===== src/rtl/id_ex_stage_if.sv =====
// ID/EX pipeline-register bus: ID-stage operands in, registered EX-stage operands out.
// o_valid = 1 marks a real instruction in EX; o_valid = 0 marks a bubble.
interface id_ex_stage_if #(
  parameter int NB_CONTROL = 18,
  parameter int NB_DATA    = 32,
  parameter int NB_REG     = 5,
  parameter int NB_COUNT   = 16
);
  logic                  i_enable;
  logic                  i_flush;
  logic [NB_CONTROL-1:0] i_control;
  logic [NB_DATA-1:0]    i_pc;
  logic [NB_DATA-1:0]    i_rs_data;
  logic [NB_DATA-1:0]    i_rt_data;
  logic [NB_DATA-1:0]    i_imm_ext;
  logic [NB_REG-1:0]     i_rs_addr;
  logic [NB_REG-1:0]     i_rt_addr;
  logic [NB_REG-1:0]     i_rd_addr;
  logic [NB_REG-1:0]     i_shamt;
  logic                  o_stall;
  logic [NB_CONTROL-1:0] o_control;
  logic [NB_DATA-1:0]    o_pc;
  logic [NB_DATA-1:0]    o_rs_data;
  logic [NB_DATA-1:0]    o_rt_data;
  logic [NB_DATA-1:0]    o_imm_ext;
  logic [NB_REG-1:0]     o_rs_addr;
  logic [NB_REG-1:0]     o_rt_addr;
  logic [NB_REG-1:0]     o_rd_addr;
  logic [NB_REG-1:0]     o_shamt;
  logic                  o_valid;
  logic [NB_COUNT-1:0]   o_bubble_count;

  modport master (
    output i_enable, i_flush, i_control, i_pc, i_rs_data, i_rt_data, i_imm_ext,
           i_rs_addr, i_rt_addr, i_rd_addr, i_shamt,
    input  o_stall, o_control, o_pc, o_rs_data, o_rt_data, o_imm_ext,
           o_rs_addr, o_rt_addr, o_rd_addr, o_shamt, o_valid, o_bubble_count
  );

  modport slave (
    input  i_enable, i_flush, i_control, i_pc, i_rs_data, i_rt_data, i_imm_ext,
           i_rs_addr, i_rt_addr, i_rd_addr, i_shamt,
    output o_stall, o_control, o_pc, o_rs_data, o_rt_data, o_imm_ext,
           o_rs_addr, o_rt_addr, o_rd_addr, o_shamt, o_valid, o_bubble_count
  );
endinterface


===== src/rtl/id_ex_stage.sv =====
// ID/EX pipeline register with load-use hazard detection, bubble insertion
// and a saturating bubble counter.
module id_ex_stage #(
  parameter int NB_CONTROL = 18,
  parameter int NB_DATA    = 32,
  parameter int NB_REG     = 5,
  parameter int NB_COUNT   = 16
) (
  input  logic          i_clock,
  input  logic          i_reset,
  id_ex_stage_if.slave  bus
);
  localparam int MEM_READ_BIT = 15;

  logic [NB_CONTROL-1:0] control_q, control_d;
  logic [NB_DATA-1:0]    pc_q, pc_d, rs_data_q, rs_data_d;
  logic [NB_DATA-1:0]    rt_data_q, rt_data_d, imm_ext_q, imm_ext_d;
  logic [NB_REG-1:0]     rs_addr_q, rs_addr_d, rt_addr_q, rt_addr_d;
  logic [NB_REG-1:0]     rd_addr_q, rd_addr_d, shamt_q, shamt_d;
  logic                  valid_q, valid_d;
  logic [NB_COUNT-1:0]   count_q, count_d;
  logic                  hazard;
  logic                  bubble;

  // Load in EX whose destination is read by ID; not qualified by opcode.
  assign hazard = valid_q & control_q[MEM_READ_BIT] & (rt_addr_q != '0) &
                  ((rt_addr_q == bus.i_rs_addr) | (rt_addr_q == bus.i_rt_addr));
  assign bubble = bus.i_flush | hazard;

  assign bus.o_stall = hazard & bus.i_enable & ~bus.i_flush;

  always_comb begin
    control_d = control_q;
    pc_d      = pc_q;
    rs_data_d = rs_data_q;
    rt_data_d = rt_data_q;
    imm_ext_d = imm_ext_q;
    rs_addr_d = rs_addr_q;
    rt_addr_d = rt_addr_q;
    rd_addr_d = rd_addr_q;
    shamt_d   = shamt_q;
    valid_d   = valid_q;
    count_d   = count_q;
    if (bus.i_enable) begin
      pc_d      = bus.i_pc;
      rs_data_d = bus.i_rs_data;
      rt_data_d = bus.i_rt_data;
      imm_ext_d = bus.i_imm_ext;
      rs_addr_d = bus.i_rs_addr;
      rt_addr_d = bus.i_rt_addr;
      rd_addr_d = bus.i_rd_addr;
      shamt_d   = bus.i_shamt;
      if (bubble) begin
        control_d = '0;
        valid_d   = 1'b0;
        if (count_q != '1) count_d = count_q + NB_COUNT'(1);
      end else begin
        control_d = bus.i_control;
        valid_d   = 1'b1;
      end
    end
  end

  always_ff @(posedge i_clock) begin
    if (!i_reset) begin
      control_q <= '0;
      pc_q      <= '0;
      rs_data_q <= '0;
      rt_data_q <= '0;
      imm_ext_q <= '0;
      rs_addr_q <= '0;
      rt_addr_q <= '0;
      rd_addr_q <= '0;
      shamt_q   <= '0;
      valid_q   <= 1'b0;
      count_q   <= '0;
    end else begin
      control_q <= control_d;
      pc_q      <= pc_d;
      rs_data_q <= rs_data_d;
      rt_data_q <= rt_data_d;
      imm_ext_q <= imm_ext_d;
      rs_addr_q <= rs_addr_d;
      rt_addr_q <= rt_addr_d;
      rd_addr_q <= rd_addr_d;
      shamt_q   <= shamt_d;
      valid_q   <= valid_d;
      count_q   <= count_d;
    end
  end

  assign bus.o_control      = control_q;
  assign bus.o_pc           = pc_q;
  assign bus.o_rs_data      = rs_data_q;
  assign bus.o_rt_data      = rt_data_q;
  assign bus.o_imm_ext      = imm_ext_q;
  assign bus.o_rs_addr      = rs_addr_q;
  assign bus.o_rt_addr      = rt_addr_q;
  assign bus.o_rd_addr      = rd_addr_q;
  assign bus.o_shamt        = shamt_q;
  assign bus.o_valid        = valid_q;
  assign bus.o_bubble_count = count_q;
endmodule


===== src/flat_wrapper.sv =====
// flat-port wrapper written by rule: the top's interface ports become plain ports
module id_ex_stage_flat 
#(
  parameter int NB_CONTROL = 18,
  parameter int NB_DATA    = 32,
  parameter int NB_REG     = 5,
  parameter int NB_COUNT   = 16
)
  (i_clock, i_reset, bus_i_enable, bus_i_flush, bus_i_control, bus_i_pc, bus_i_rs_data, bus_i_rt_data, bus_i_imm_ext, bus_i_rs_addr, bus_i_rt_addr, bus_i_rd_addr, bus_i_shamt, bus_o_stall, bus_o_control, bus_o_pc, bus_o_rs_data, bus_o_rt_data, bus_o_imm_ext, bus_o_rs_addr, bus_o_rt_addr, bus_o_rd_addr, bus_o_shamt, bus_o_valid, bus_o_bubble_count);
  id_ex_stage_if #(.NB_CONTROL(NB_CONTROL), .NB_DATA(NB_DATA), .NB_REG(NB_REG), .NB_COUNT(NB_COUNT)) bus_i ();
  input  logic i_clock;
  input  logic i_reset;
  input wire logic [$bits(bus_i.i_enable)-1:0] bus_i_enable;
  input wire logic [$bits(bus_i.i_flush)-1:0] bus_i_flush;
  input wire logic [$bits(bus_i.i_control)-1:0] bus_i_control;
  input wire logic [$bits(bus_i.i_pc)-1:0] bus_i_pc;
  input wire logic [$bits(bus_i.i_rs_data)-1:0] bus_i_rs_data;
  input wire logic [$bits(bus_i.i_rt_data)-1:0] bus_i_rt_data;
  input wire logic [$bits(bus_i.i_imm_ext)-1:0] bus_i_imm_ext;
  input wire logic [$bits(bus_i.i_rs_addr)-1:0] bus_i_rs_addr;
  input wire logic [$bits(bus_i.i_rt_addr)-1:0] bus_i_rt_addr;
  input wire logic [$bits(bus_i.i_rd_addr)-1:0] bus_i_rd_addr;
  input wire logic [$bits(bus_i.i_shamt)-1:0] bus_i_shamt;
  output wire logic [$bits(bus_i.o_stall)-1:0] bus_o_stall;
  output wire logic [$bits(bus_i.o_control)-1:0] bus_o_control;
  output wire logic [$bits(bus_i.o_pc)-1:0] bus_o_pc;
  output wire logic [$bits(bus_i.o_rs_data)-1:0] bus_o_rs_data;
  output wire logic [$bits(bus_i.o_rt_data)-1:0] bus_o_rt_data;
  output wire logic [$bits(bus_i.o_imm_ext)-1:0] bus_o_imm_ext;
  output wire logic [$bits(bus_i.o_rs_addr)-1:0] bus_o_rs_addr;
  output wire logic [$bits(bus_i.o_rt_addr)-1:0] bus_o_rt_addr;
  output wire logic [$bits(bus_i.o_rd_addr)-1:0] bus_o_rd_addr;
  output wire logic [$bits(bus_i.o_shamt)-1:0] bus_o_shamt;
  output wire logic [$bits(bus_i.o_valid)-1:0] bus_o_valid;
  output wire logic [$bits(bus_i.o_bubble_count)-1:0] bus_o_bubble_count;
  assign bus_i.i_enable = bus_i_enable;
  assign bus_i.i_flush = bus_i_flush;
  assign bus_i.i_control = bus_i_control;
  assign bus_i.i_pc = bus_i_pc;
  assign bus_i.i_rs_data = bus_i_rs_data;
  assign bus_i.i_rt_data = bus_i_rt_data;
  assign bus_i.i_imm_ext = bus_i_imm_ext;
  assign bus_i.i_rs_addr = bus_i_rs_addr;
  assign bus_i.i_rt_addr = bus_i_rt_addr;
  assign bus_i.i_rd_addr = bus_i_rd_addr;
  assign bus_i.i_shamt = bus_i_shamt;
  assign bus_o_stall = bus_i.o_stall;
  assign bus_o_control = bus_i.o_control;
  assign bus_o_pc = bus_i.o_pc;
  assign bus_o_rs_data = bus_i.o_rs_data;
  assign bus_o_rt_data = bus_i.o_rt_data;
  assign bus_o_imm_ext = bus_i.o_imm_ext;
  assign bus_o_rs_addr = bus_i.o_rs_addr;
  assign bus_o_rt_addr = bus_i.o_rt_addr;
  assign bus_o_rd_addr = bus_i.o_rd_addr;
  assign bus_o_shamt = bus_i.o_shamt;
  assign bus_o_valid = bus_i.o_valid;
  assign bus_o_bubble_count = bus_i.o_bubble_count;
  id_ex_stage #(.NB_CONTROL(NB_CONTROL), .NB_DATA(NB_DATA), .NB_REG(NB_REG), .NB_COUNT(NB_COUNT)) u_core (.i_clock(i_clock), .i_reset(i_reset), .bus(bus_i));
endmodule

===== config.mk =====
export PLATFORM = ihp-sg13g2
export DESIGN_NAME = id_ex_stage_flat
export DESIGN_NICKNAME = d
export VERILOG_FILES = /design/src/rtl/id_ex_stage_if.sv /design/src/rtl/id_ex_stage.sv /design/src/flat_wrapper.sv
export SDC_FILE = /design/constraint.sdc
export NUM_CORES = 1
export LEC_CHECK = 0
export BUFFER_PORTS_ARGS = -buffer_cell sg13g2_buf_1
export CORE_MARGIN = 20
export CORE_UTILIZATION = 35
export CTS_CLUSTER_DIAMETER = 120
export DETAILED_ROUTE_END_ITERATION = 8
export GPL_TIMING_DRIVEN = 0
export HOLD_SLACK_MARGIN = 0.05
export PLACE_DENSITY = 0.58
export SKIP_LAST_GASP = 1
export SYNTH_ARGS = -nofsm -noshare
export SYNTH_HDL_FRONTEND = slang
export SYNTH_SLANG_ARGS = --single-unit

===== constraint.sdc =====
create_clock -name i_clock -period 1.7 [get_ports i_clock]
set_input_delay 0.17 -clock i_clock [delete_from_list [all_inputs] [get_ports i_clock]]
set_output_delay 0.17 -clock i_clock [all_outputs]
set_load 0.03 [all_outputs]

# == Word-level counts from Yosys, hierarchy flattened ==
# Index checks and enable logic that the tools add are counted.
# word_totals
wordCells,27
inputBits,170
output_inout_bits,184
regBits,183
# op_classes
n_mux,2
addsub,1
n_reduce_logical,2
bitwise,8
eq_ne,3
# op_table
cell,n
18-bit 2-to-1 mux,1
16-bit by 1-bit adder with 16-bit output (second input constant),1
16-bit inequality test (second input constant),1
5-bit == test,2
1-bit AND,5
5-bit nonzero test,1
3-bit AND reduction,1
1-bit bitwise OR,2
1-bit 2-to-1 mux,1
1-bit NOT,1

# == Longest topological paths before layout ==
# Gate-level depths: netlist (run 1).
# logic_depth
depth_word,5
depth_mapped,9
mapped_depth_nobuf,6

# == Least setup slack after synthesis (run 1) ==
# Ideal clock, no wire load.
# synth_path
kind,reg2reg
start,"reg u_core.count_q[1], in the netlist u_core.bus.o_bubble_count[1]"
end,"reg u_core.count_q[8], in the netlist u_core.bus.o_bubble_count[8]"
t_arrival_ns,1.207
path_stages_with_launch,10
setup_ns,0.126
path_buffers,3
required_time_ns,1.574
slack_ns,0.366
synth_period_minus_slack_ns,1.334
path_cell_list,dfrbpq_1 > nand4_1 > buf_4 > or4_1 > nand3_1 > o21ai_1 > buf_2 > buf_2 > a21o_1 > a21oi_1
# synth_between
elab_chain_cells,2
elab_cells_between_ends,3
cone_classes,add/sub (1); eq/ne (1); reduce/logical (1)
# synth_rtl
element,line,source
"start, declared",id_ex_stage.sv:21,"logic [NB_COUNT-1:0] count_q, count_d;"
"start signal, assigned",id_ex_stage.sv:88,count_q <= count_d;
branches (longest 2 deep; another with 16-bit by 1-bit adder with 16-bit output),-,
# Several ways; the timed one is not identified.
# A chain may end at the register's enable or synchronous reset.

# == Final worst setup path (run 1) ==
# layout_path
start,"reg u_core.rt_addr_q[1], in the netlist u_core.bus.o_rt_addr[1]"
end,out bus_o_stall
# layout_between
elab_chain_cells,5
elab_cells_between_ends,8
cone_classes,eq/ne (2); bitwise (5); reduce/logical (1)
# layout_rtl
element,line,source
"start, declared",id_ex_stage.sv:18,"logic [NB_REG-1:0] rs_addr_q, rs_addr_d, rt_addr_q, rt_addr_d;"
"start signal, assigned",id_ex_stage.sv:84,rt_addr_q <= rt_addr_d;
5-bit == test / 5-bit nonzero test (equally long branches),"id_ex_stage.sv:27, id_ex_stage.sv:26",
1-bit bitwise OR / 1-bit AND (equally long branches),"id_ex_stage.sv:27, id_ex_stage.sv:26",
1-bit AND *,id_ex_stage.sv:26,assign hazard = valid_q & control_q[MEM_READ_BIT] & (rt_addr_q != '0) &
1-bit AND * (2 in series),id_ex_stage.sv:30,assign bus.o_stall = hazard & bus.i_enable & ~bus.i_flush;
"end, declared",flat_wrapper.sv:24,output wire logic [$bits(bus_i.o_stall)-1:0] bus_o_stall;
# Mark *: on every way between the ends. The rest lies on a longest branch, timed or not.

==> results of run 1 <==
[critical path, stage by stage (launching register included)]
cell and delay, ps:
sg13g2_dfrbpq_1 240, sg13g2_xor2_1 130, sg13g2_nor3_1 150, sg13g2_a22oi_1 90, sg13g2_buf_2 120, sg13g2_nor4_2 150
sg13g2_buf_2 160
[kinds of logic (layout without fill, tap and decap cells)]
kind of cell    count (synthesis)  in the layout  synth area share (%)
buf+inv                        77            710                  3.95
other cells                     1            183                0.0501
xor+xnor                       10             10                  1.00
mux                             1              1                 0.125
simple gates                  376            376                  20.0
flops                         183            183                  61.9
compound gates                195            195                  13.0
[through the flow]
step | utilization (%) | hold slack (ps)
after detailed placement | 46.1 | 291
after global routing | 56.7 | 156
after global placement | 45.1 | 286
after CTS | 56.7 | 126
after floorplan | - | 276
final | 56.7 | 147
[cell usage after synthesis (all sizes together)]
cell	count	area share (%)
a21o	28	2.5
a21oi	160	10
a221oi	1	0.10
a22oi	1	0.075
and2	26	1.6
and3	4	0.35
buf	61	3.3
dfrbpq	183	62
inv	16	0.61
mux2	1	0.13
nand2	301	15
nand3	17	1.1
nand4	5	0.38
nor2	11	0.55
nor3	8	0.55
nor4	3	0.30
o21ai	5	0.31
or4	1	0.10
tiehi	1	0.050
xor2	10	1.0
[registers in the layout, indices dropped and copies added (netlist names)]
name and count:
u_core.bus.o_rd_addr 5, u_core.bus.o_valid 1, u_core.bus.o_rt_data 32, u_core.bus.o_rt_addr 5
u_core.bus.o_pc 32, u_core.bus.o_rs_addr 5, u_core.bus.o_shamt 5, u_core.bus.o_imm_ext 32
u_core.bus.o_rs_data 32, u_core.bus.o_bubble_count 16, u_core.bus.o_control 18
[timing repair]
item / in CTS / in global routing
endpoints found under the hold margin: 167 / 0
endpoints found under the setup margin: 8 / 13
gates cloned: 0 / 0
pin swaps: 1 / 0
setup buffers: 1 / 0
hold buffers: 167 / 0
gates resized for setup: 1 / 6
[layout make-up]
class / instances / area [sq um]
Clock buffer: 49 / 1500
Buffer: 61 / 483
Clock inverter: 9 / 49.0
Timing Repair Buffer: 575 / 5700
Inverter: 16 / 88.9
Tie cell: 183 / 1330
Sequential cell: 183 / 8960
Multi-Input combinational cell: 582 / 4970
Fill cell: 2206 / 17600
[routing by layer]
layer   routed length (um)  track usage (%)  vias up
Metal3               20000             15.5      131
Metal1                   -                -     4359
Metal5                   0                0        -
Metal2               22400             23.4     3758
Metal4                 872            0.179        0
[worst max path at each step]
| stage | start | cells past startpoint | to |
|---|---|---|---|
| 5_1_grt | u_core.bus.o_rt_addr[1] | 11 | u_core.bus.o_control[14] |
| 6_report | u_core.bus.o_rt_addr[1] | 6 | bus_o_stall |
| 4_1_cts | u_core.bus.o_rt_addr[4] | 11 | u_core.bus.o_control[16] |
| 2_1_floorplan | u_core.bus.o_bubble_count[1] | 9 | u_core.bus.o_bubble_count[8] |
| 3_5_place_dp | u_core.bus.o_rt_addr[1] | 11 | u_core.bus.o_control[16] |
| 3_3_place_gp | bus_i_rs_addr[1] | 10 | u_core.bus.o_control[9] |
[placed cells by master, fill, tap and decap left out, types with 2 or more instances in the layout]
cell / n
sg13g2_buf_2: 9
sg13g2_nand2_1: 301
sg13g2_dfrbpq_1: 183
sg13g2_nor4_2: 3
sg13g2_buf_1: 457
sg13g2_tiehi: 183
sg13g2_dlygate4sd3_1: 167
sg13g2_a21o_1: 28
sg13g2_buf_8: 34
sg13g2_and2_1: 26
sg13g2_a21oi_1: 159
sg13g2_nand4_1: 5
sg13g2_xor2_1: 10
sg13g2_nor3_1: 7
sg13g2_buf_4: 2
sg13g2_and3_1: 3
sg13g2_inv_1: 24
sg13g2_nor2_1: 11
sg13g2_o21ai_1: 5
sg13g2_buf_16: 16
sg13g2_nand3_1: 17
[power by group through the flow]
stage / Clock [mW] / Sequential (mW) / Combinational, mW
after floorplan: 0 / 6.35 / 0.264
after global placement: 0 / 6.17 / 0.762
after detailed placement: 0 / 6.17 / 0.794
after CTS: 4.29 / 6.12 / 1.04
after global routing: 4.47 / 6.14 / 1.14
final: 4.22 / 6.13 / 1.05
==> flow_results.xml, run 1 <==
<?xml version="1.0" encoding="UTF-8"?>
<metrics>
  <group name="power">
    <metric name="static-leakage-power" unit="nW">1260</metric>
    <metric name="power.switching_fraction" unit="%">18.2</metric>
    <metric name="total_power" unit="mW">11.4</metric>
    <metric name="vdd.ir_drop.worst" unit="uV">8520</metric>
    <metric name="power_per_cell_area" unit="mW/mm^2">494</metric>
    <metric name="power.share.sequential" unit="%">53.8</metric>
    <metric name="p_switching" unit="mW">2.08</metric>
    <metric name="power.share.combinational" unit="%">9.2</metric>
    <metric name="internal_power" unit="mW">9.32</metric>
    <metric name="pwr-share-clk" unit="%">37.0</metric>
  </group>
  <group name="die">
    <metric name="initial_cell_density_of_the_core" unit="%">35.6</metric>
    <metric name="std_cell_rows" unit="">53</metric>
    <metric name="ioPinCount" unit="">354</metric>
    <metric name="die_x" unit="um">243</metric>
    <metric name="tapCellCount" unit="">0</metric>
    <metric name="placeableCoreArea" unit="sq mm">0.0407</metric>
    <metric name="die_height" unit="um">243</metric>
    <metric name="die_area" unit="sq mm">0.0593</metric>
  </group>
  <group name="critical_path">
    <metric name="crit_type" unit="">reg2out</metric>
    <metric name="worst-r2r-cell-count" unit="">11</metric>
    <metric name="cp_data_required_time" unit="ps">1530</metric>
    <metric name="worstReg2RegStart" unit="">u_core.bus.o_rt_addr[1]</metric>
    <metric name="regToRegEndpoint" unit="">u_core.bus.o_control[14]</metric>
    <metric name="reg2reg_slack" unit="ps">140</metric>
    <metric name="worst-path-max-fanout" unit="">5</metric>
    <metric name="critPathArrivalTime" unit="ps">1400</metric>
    <metric name="worstSetupEndpointType" unit="">output port</metric>
    <metric name="setup.worst_path.start_class" unit="">register</metric>
  </group>
  <group name="finish">
    <metric name="share_of_layout_cells_above_drive_strength_1" unit="%">4.10</metric>
    <metric name="layout.cells.non_filler" unit="">1658</metric>
    <metric name="n_antenna_cell" unit="">0</metric>
    <metric name="net_count_final" unit="">1821</metric>
    <metric name="area_growth_syn_to_layout" unit="%">59.4</metric>
    <metric name="finalInstanceArea" unit="sq mm">0.0231</metric>
  </group>
  <group name="drt">
    <metric name="detailroute.via_count" unit="">8248</metric>
    <metric name="dr.first_iter.drc_count" unit="">405</metric>
    <metric name="post_drt_via_cell_ratio" unit="">4.97</metric>
    <metric name="drt_pre_antenna_iters" unit="">4</metric>
    <metric name="final_antenna_net_count" unit="">0</metric>
    <metric name="post_drt_wl_per_cell" unit="um">26.1</metric>
    <metric name="drc" unit="">0</metric>
    <metric name="wl" unit="um">43200</metric>
  </group>
  <group name="sta">
    <metric name="setup_ws" unit="ps">135</metric>
    <metric name="final_worst_path_period_need" unit="ps">1570</metric>
    <metric name="period_share" unit="%">92.1</metric>
    <metric name="fin_setup_tns" unit="ps">0</metric>
    <metric name="final_max_slew_viols" unit="">0</metric>
    <metric name="max_fclk" unit="GHz">0.639</metric>
    <metric name="timing_worst_slew_pin_value" unit="ps">297</metric>
    <metric name="setup_violations" unit="">0</metric>
    <metric name="timing.clock.skew" unit="ps">6.86</metric>
    <metric name="worst_slew_margin_rel" unit="%">88.2</metric>
    <metric name="grt_setup_unrepaired" unit="">yes</metric>
    <metric name="drv_fanout" unit="">1</metric>
    <metric name="report.final.hold_viol_count" unit="">0</metric>
  </group>
  <group name="placement">
    <metric name="finalWeightedCongestion" unit="">0.579</metric>
    <metric name="dp_cells" unit="">1432</metric>
    <metric name="pre_cts_ws" unit="ps">-108</metric>
    <metric name="port-buffer-count" unit="">352</metric>
    <metric name="estimated_wirelength_of_the_detail_placed_design" unit="um">32500</metric>
    <metric name="detailed_place.area" unit="sq mm">0.0188</metric>
  </group>
  <group name="grt">
    <metric name="first_global_vias" unit="">8650</metric>
    <metric name="wire_length_of_the_first_global_routing_pass" unit="um">64100</metric>
    <metric name="grt_start_max_net_pins" unit="">17</metric>
    <metric name="globalRoute.totalOverflow" unit="">0</metric>
    <metric name="initial_antenna_violation_count" unit="">0</metric>
    <metric name="global_route.usage.total" unit="%">9.56</metric>
  </group>
  <group name="clock_network">
    <metric name="cts_sinks" unit="">183</metric>
    <metric name="htree_levels" unit="">5</metric>
    <metric name="tritoncts" unit="">built</metric>
    <metric name="clock_pin_slew_of_the_registers_on_the_worst_case_setup_and_hold_paths" unit="ps">30</metric>
    <metric name="clock_buffer_depth" unit="">3</metric>
    <metric name="cts_made_buffers" unit="">49</metric>
    <metric name="cts_root_buf" unit="">sg13g2_buf_8</metric>
    <metric name="worstSkewPairLatency" unit="ps">370</metric>
  </group>
  <group name="hold_path">
    <metric name="holdPathStages" unit="">4</metric>
    <metric name="hold_path_startpoint" unit="">bus_i_enable</metric>
    <metric name="holdPathEnd" unit="">u_core.bus.o_imm_ext[31]</metric>
    <metric name="holdCritPathClass" unit="">in2reg</metric>
  </group>
  <group name="synthesis">
    <metric name="syn_area" unit="sq mm">0.0145</metric>
    <metric name="mean_area_per_synthesized_cell" unit="sq um">17.2</metric>
    <metric name="netlist_instances" unit="">843</metric>
    <metric name="netlist-cell-type-count" unit="">27</metric>
    <metric name="synth_seq_area_share" unit="%">61.9</metric>
    <metric name="yosysWarnings" unit="">1</metric>
    <metric name="number_of_synthesized_register_bits" unit="">183</metric>
  </group>
  <group name="run_status">
    <metric name="failed_checks" unit="">max-fanout violations</metric>
    <metric name="run_status" unit="">finished with violations</metric>
  </group>
  <group name="flow_run">
    <metric name="maxCapViolations" unit="">0</metric>
  </group>
</metrics>
(Power assumes the default switching activity.)
==> inputs of run 2 (changes only) <==
CORE_MARGIN = 18   (was 20)
==> run 2 against run 1 <==
The run still ends with max-fanout violations unresolved; register-to-register slack about the same; setup slack got worse by 7.3 ps; critical path type is now reg2reg; critical path depth increased by 5; first-iteration DRC count decreased by 0.74%; clock power about the same; hold slack improved by 14 ps; routed wire length decreased by 1.5%; largest power group unchanged; utilization increased by 0.067 points; combinational power about the same.
==> flow_results.xml, run 2 (synthesized netlist as in run 1, its figures left out) <==
<?xml version="1.0" encoding="UTF-8"?>
<metrics>
  <group name="placement">
    <metric name="detailed_place.area" unit="sq mm">0.0188</metric>
    <metric name="port-buffer-count" unit="">352</metric>
    <metric name="dp_cells" unit="">1432</metric>
    <metric name="estimated_wirelength_of_the_detail_placed_design" unit="um">32000</metric>
    <metric name="finalWeightedCongestion" unit="">0.594</metric>
  </group>
  <group name="critical_path">
    <metric name="cp_data_required_time" unit="ps">1970</metric>
    <metric name="worst-path-max-fanout" unit="">8</metric>
    <metric name="crit_type" unit="">reg2reg</metric>
    <metric name="worstSetupEndpointType" unit="">register</metric>
    <metric name="critPathArrivalTime" unit="ps">1850</metric>
    <metric name="setup.worst_path.start_class" unit="">register</metric>
  </group>
  <group name="die">
    <metric name="ioPinCount" unit="">354</metric>
    <metric name="initial_cell_density_of_the_core" unit="%">35.6</metric>
    <metric name="die_height" unit="um">239</metric>
    <metric name="placeableCoreArea" unit="sq mm">0.0407</metric>
    <metric name="tapCellCount" unit="">0</metric>
    <metric name="std_cell_rows" unit="">53</metric>
    <metric name="die_x" unit="um">239</metric>
    <metric name="die_area" unit="sq mm">0.0573</metric>
  </group>
  <group name="finish">
    <metric name="finalInstanceArea" unit="sq mm">0.0231</metric>
    <metric name="final_common_cell" unit="">sg13g2_buf_1</metric>
    <metric name="area_growth_syn_to_layout" unit="%">59.5</metric>
    <metric name="layout.cells.non_filler" unit="">1659</metric>
    <metric name="most-common-layout-cells" unit="">sg13g2_buf_1 (458), sg13g2_nand2_1 (301), sg13g2_tiehi (183), sg13g2_dfrbpq_1 (179), sg13g2_dlygate4sd3_1 (167)</metric>
    <metric name="net_count_final" unit="">1822</metric>
    <metric name="n_antenna_cell" unit="">0</metric>
    <metric name="share_of_layout_cells_above_drive_strength_1" unit="%">4.40</metric>
  </group>
  <group name="clock_network">
    <metric name="clock_buffer_depth" unit="">3</metric>
    <metric name="cts_sinks" unit="">183</metric>
    <metric name="htree_levels" unit="">5</metric>
    <metric name="worstSkewPairLatency" unit="ps">390</metric>
    <metric name="tritoncts" unit="">built</metric>
    <metric name="cts_made_buffers" unit="">49</metric>
    <metric name="clock_pin_slew_of_the_registers_on_the_worst_case_setup_and_hold_paths" unit="ps">30</metric>
    <metric name="cts_root_buf" unit="">sg13g2_buf_8</metric>
  </group>
  <group name="sta">
    <metric name="drv_fanout" unit="">1</metric>
    <metric name="report.final.hold_viol_count" unit="">0</metric>
    <metric name="max_fclk" unit="GHz">0.636</metric>
    <metric name="timing.clock.skew" unit="ps">31.9</metric>
    <metric name="final_worst_path_period_need" unit="ps">1570</metric>
    <metric name="final_max_slew_viols" unit="">0</metric>
    <metric name="timing_worst_slew_pin_value" unit="ps">301</metric>
    <metric name="period_share" unit="%">92.5</metric>
    <metric name="setup_violations" unit="">0</metric>
    <metric name="worst_slew_margin_rel" unit="%">88.0</metric>
  </group>
  <group name="run_status">
    <metric name="failed_checks" unit="">max-fanout violations</metric>
    <metric name="run_status" unit="">finished with violations</metric>
  </group>
  <group name="drt">
    <metric name="post_drt_wl_per_cell" unit="um">25.7</metric>
    <metric name="drt_pre_antenna_iters" unit="">4</metric>
    <metric name="post_drt_via_cell_ratio" unit="">4.93</metric>
    <metric name="detailroute.via_count" unit="">8179</metric>
    <metric name="final_antenna_net_count" unit="">0</metric>
    <metric name="wl" unit="um">42600</metric>
    <metric name="dr.first_iter.drc_count" unit="">402</metric>
    <metric name="drc" unit="">0</metric>
  </group>
  <group name="grt">
    <metric name="initial_antenna_violation_count" unit="">0</metric>
    <metric name="grt_use_metal2" unit="%">23.3</metric>
    <metric name="globalRoute.totalOverflow" unit="">0</metric>
    <metric name="global_route_track_usage_on_metal4" unit="%">0</metric>
    <metric name="grt_start_max_net_pins" unit="">17</metric>
    <metric name="grt.metal3_usage" unit="%">16.4</metric>
    <metric name="wire_length_of_the_first_global_routing_pass" unit="um">63800</metric>
    <metric name="global_route.usage.total" unit="%">9.74</metric>
    <metric name="global_route.peak_usage_layer" unit="">Metal2</metric>
    <metric name="first_global_vias" unit="">8685</metric>
  </group>
  <group name="power">
    <metric name="static-leakage-power" unit="nW">1250</metric>
    <metric name="total_power" unit="mW">11.4</metric>
    <metric name="vdd.ir_drop.worst" unit="uV">9040</metric>
    <metric name="power_per_cell_area" unit="mW/mm^2">493</metric>
  </group>
  <group name="hold_path">
    <metric name="holdCritPathClass" unit="">in2reg</metric>
  </group>
  <group name="flow_run">
    <metric name="maxCapViolations" unit="">0</metric>
  </group>
</metrics>
[run 2: worst max-delay path, stage by stage (launching register included)]
cell	delay, ps
sg13g2_dfrbpq_1	240
sg13g2_xor2_1	140
sg13g2_nor3_1	60
sg13g2_a22oi_1	80
sg13g2_buf_2	130
sg13g2_o21ai_1	130
sg13g2_nor3_2	140
sg13g2_buf_4	130
sg13g2_buf_4	120
sg13g2_buf_8	80
sg13g2_buf_2	110
sg13g2_a21o_1	120
[run 2: area by class of cell]
class	instances	area (sq um)
clock inverter	9	49.0
multi-input combinational	582	4970
buffer	61	483
clock buffer	49	1500
timing repair buffer	576	5710
sequential	183	8970
inverter	16	88.9
tie	183	1330
fill	2187	17600
[run 2: final timing paths]
kind,start,end,slack [ps],depth (start not counted)
setup / recovery,u_core.bus.o_rt_addr[4],u_core.bus.o_control[14],130,11
setup reg to reg,u_core.bus.o_rt_addr[4],u_core.bus.o_control[14],130,11
hold / removal,bus_i_enable,u_core.bus.o_rt_data[31],160,4
hold reg to reg,u_core.bus.o_pc[4],u_core.bus.o_pc[4],300,2
[run 2: metrics by stage]
stage | util (%) | TNS (ps) | setup slack, ps | hold WS [ps]
CTS | 56.6 | 0 | 8.53 | 136
global route | 56.8 | -2.83 | -2.83 | 121
finish | 56.8 | 0 | 127 | 160
detailed placement | 46.1 | -912 | -123 | 291
global placement | 45.1 | 0 | 235 | 290
floorplan | - | 0 | 366 | 276
[run 2: per-layer routing]
layer / routed length, um / up-vias
Metal1: - / 4348
Metal2: 22000 / 3730
Metal3: 20000 / 101
Metal4: 597 / 0
Metal5: 0 / -
[run 2: timing repair]
item	in CTS	in global routing
setup buffers	0	2
endpoints found under the hold margin	167	0
setup endpoints to repair	8	17
gates resized for setup	2	11
pin swaps	0	3
hold buffers	167	0
[run 2: report_power, final]
part | switching [mW] | total (mW) | internal (mW)
logic | 0.597 | 1.05 | 0.448
registers | 0.0670 | 6.13 | 6.06
clock network | 1.41 | 4.22 | 2.81
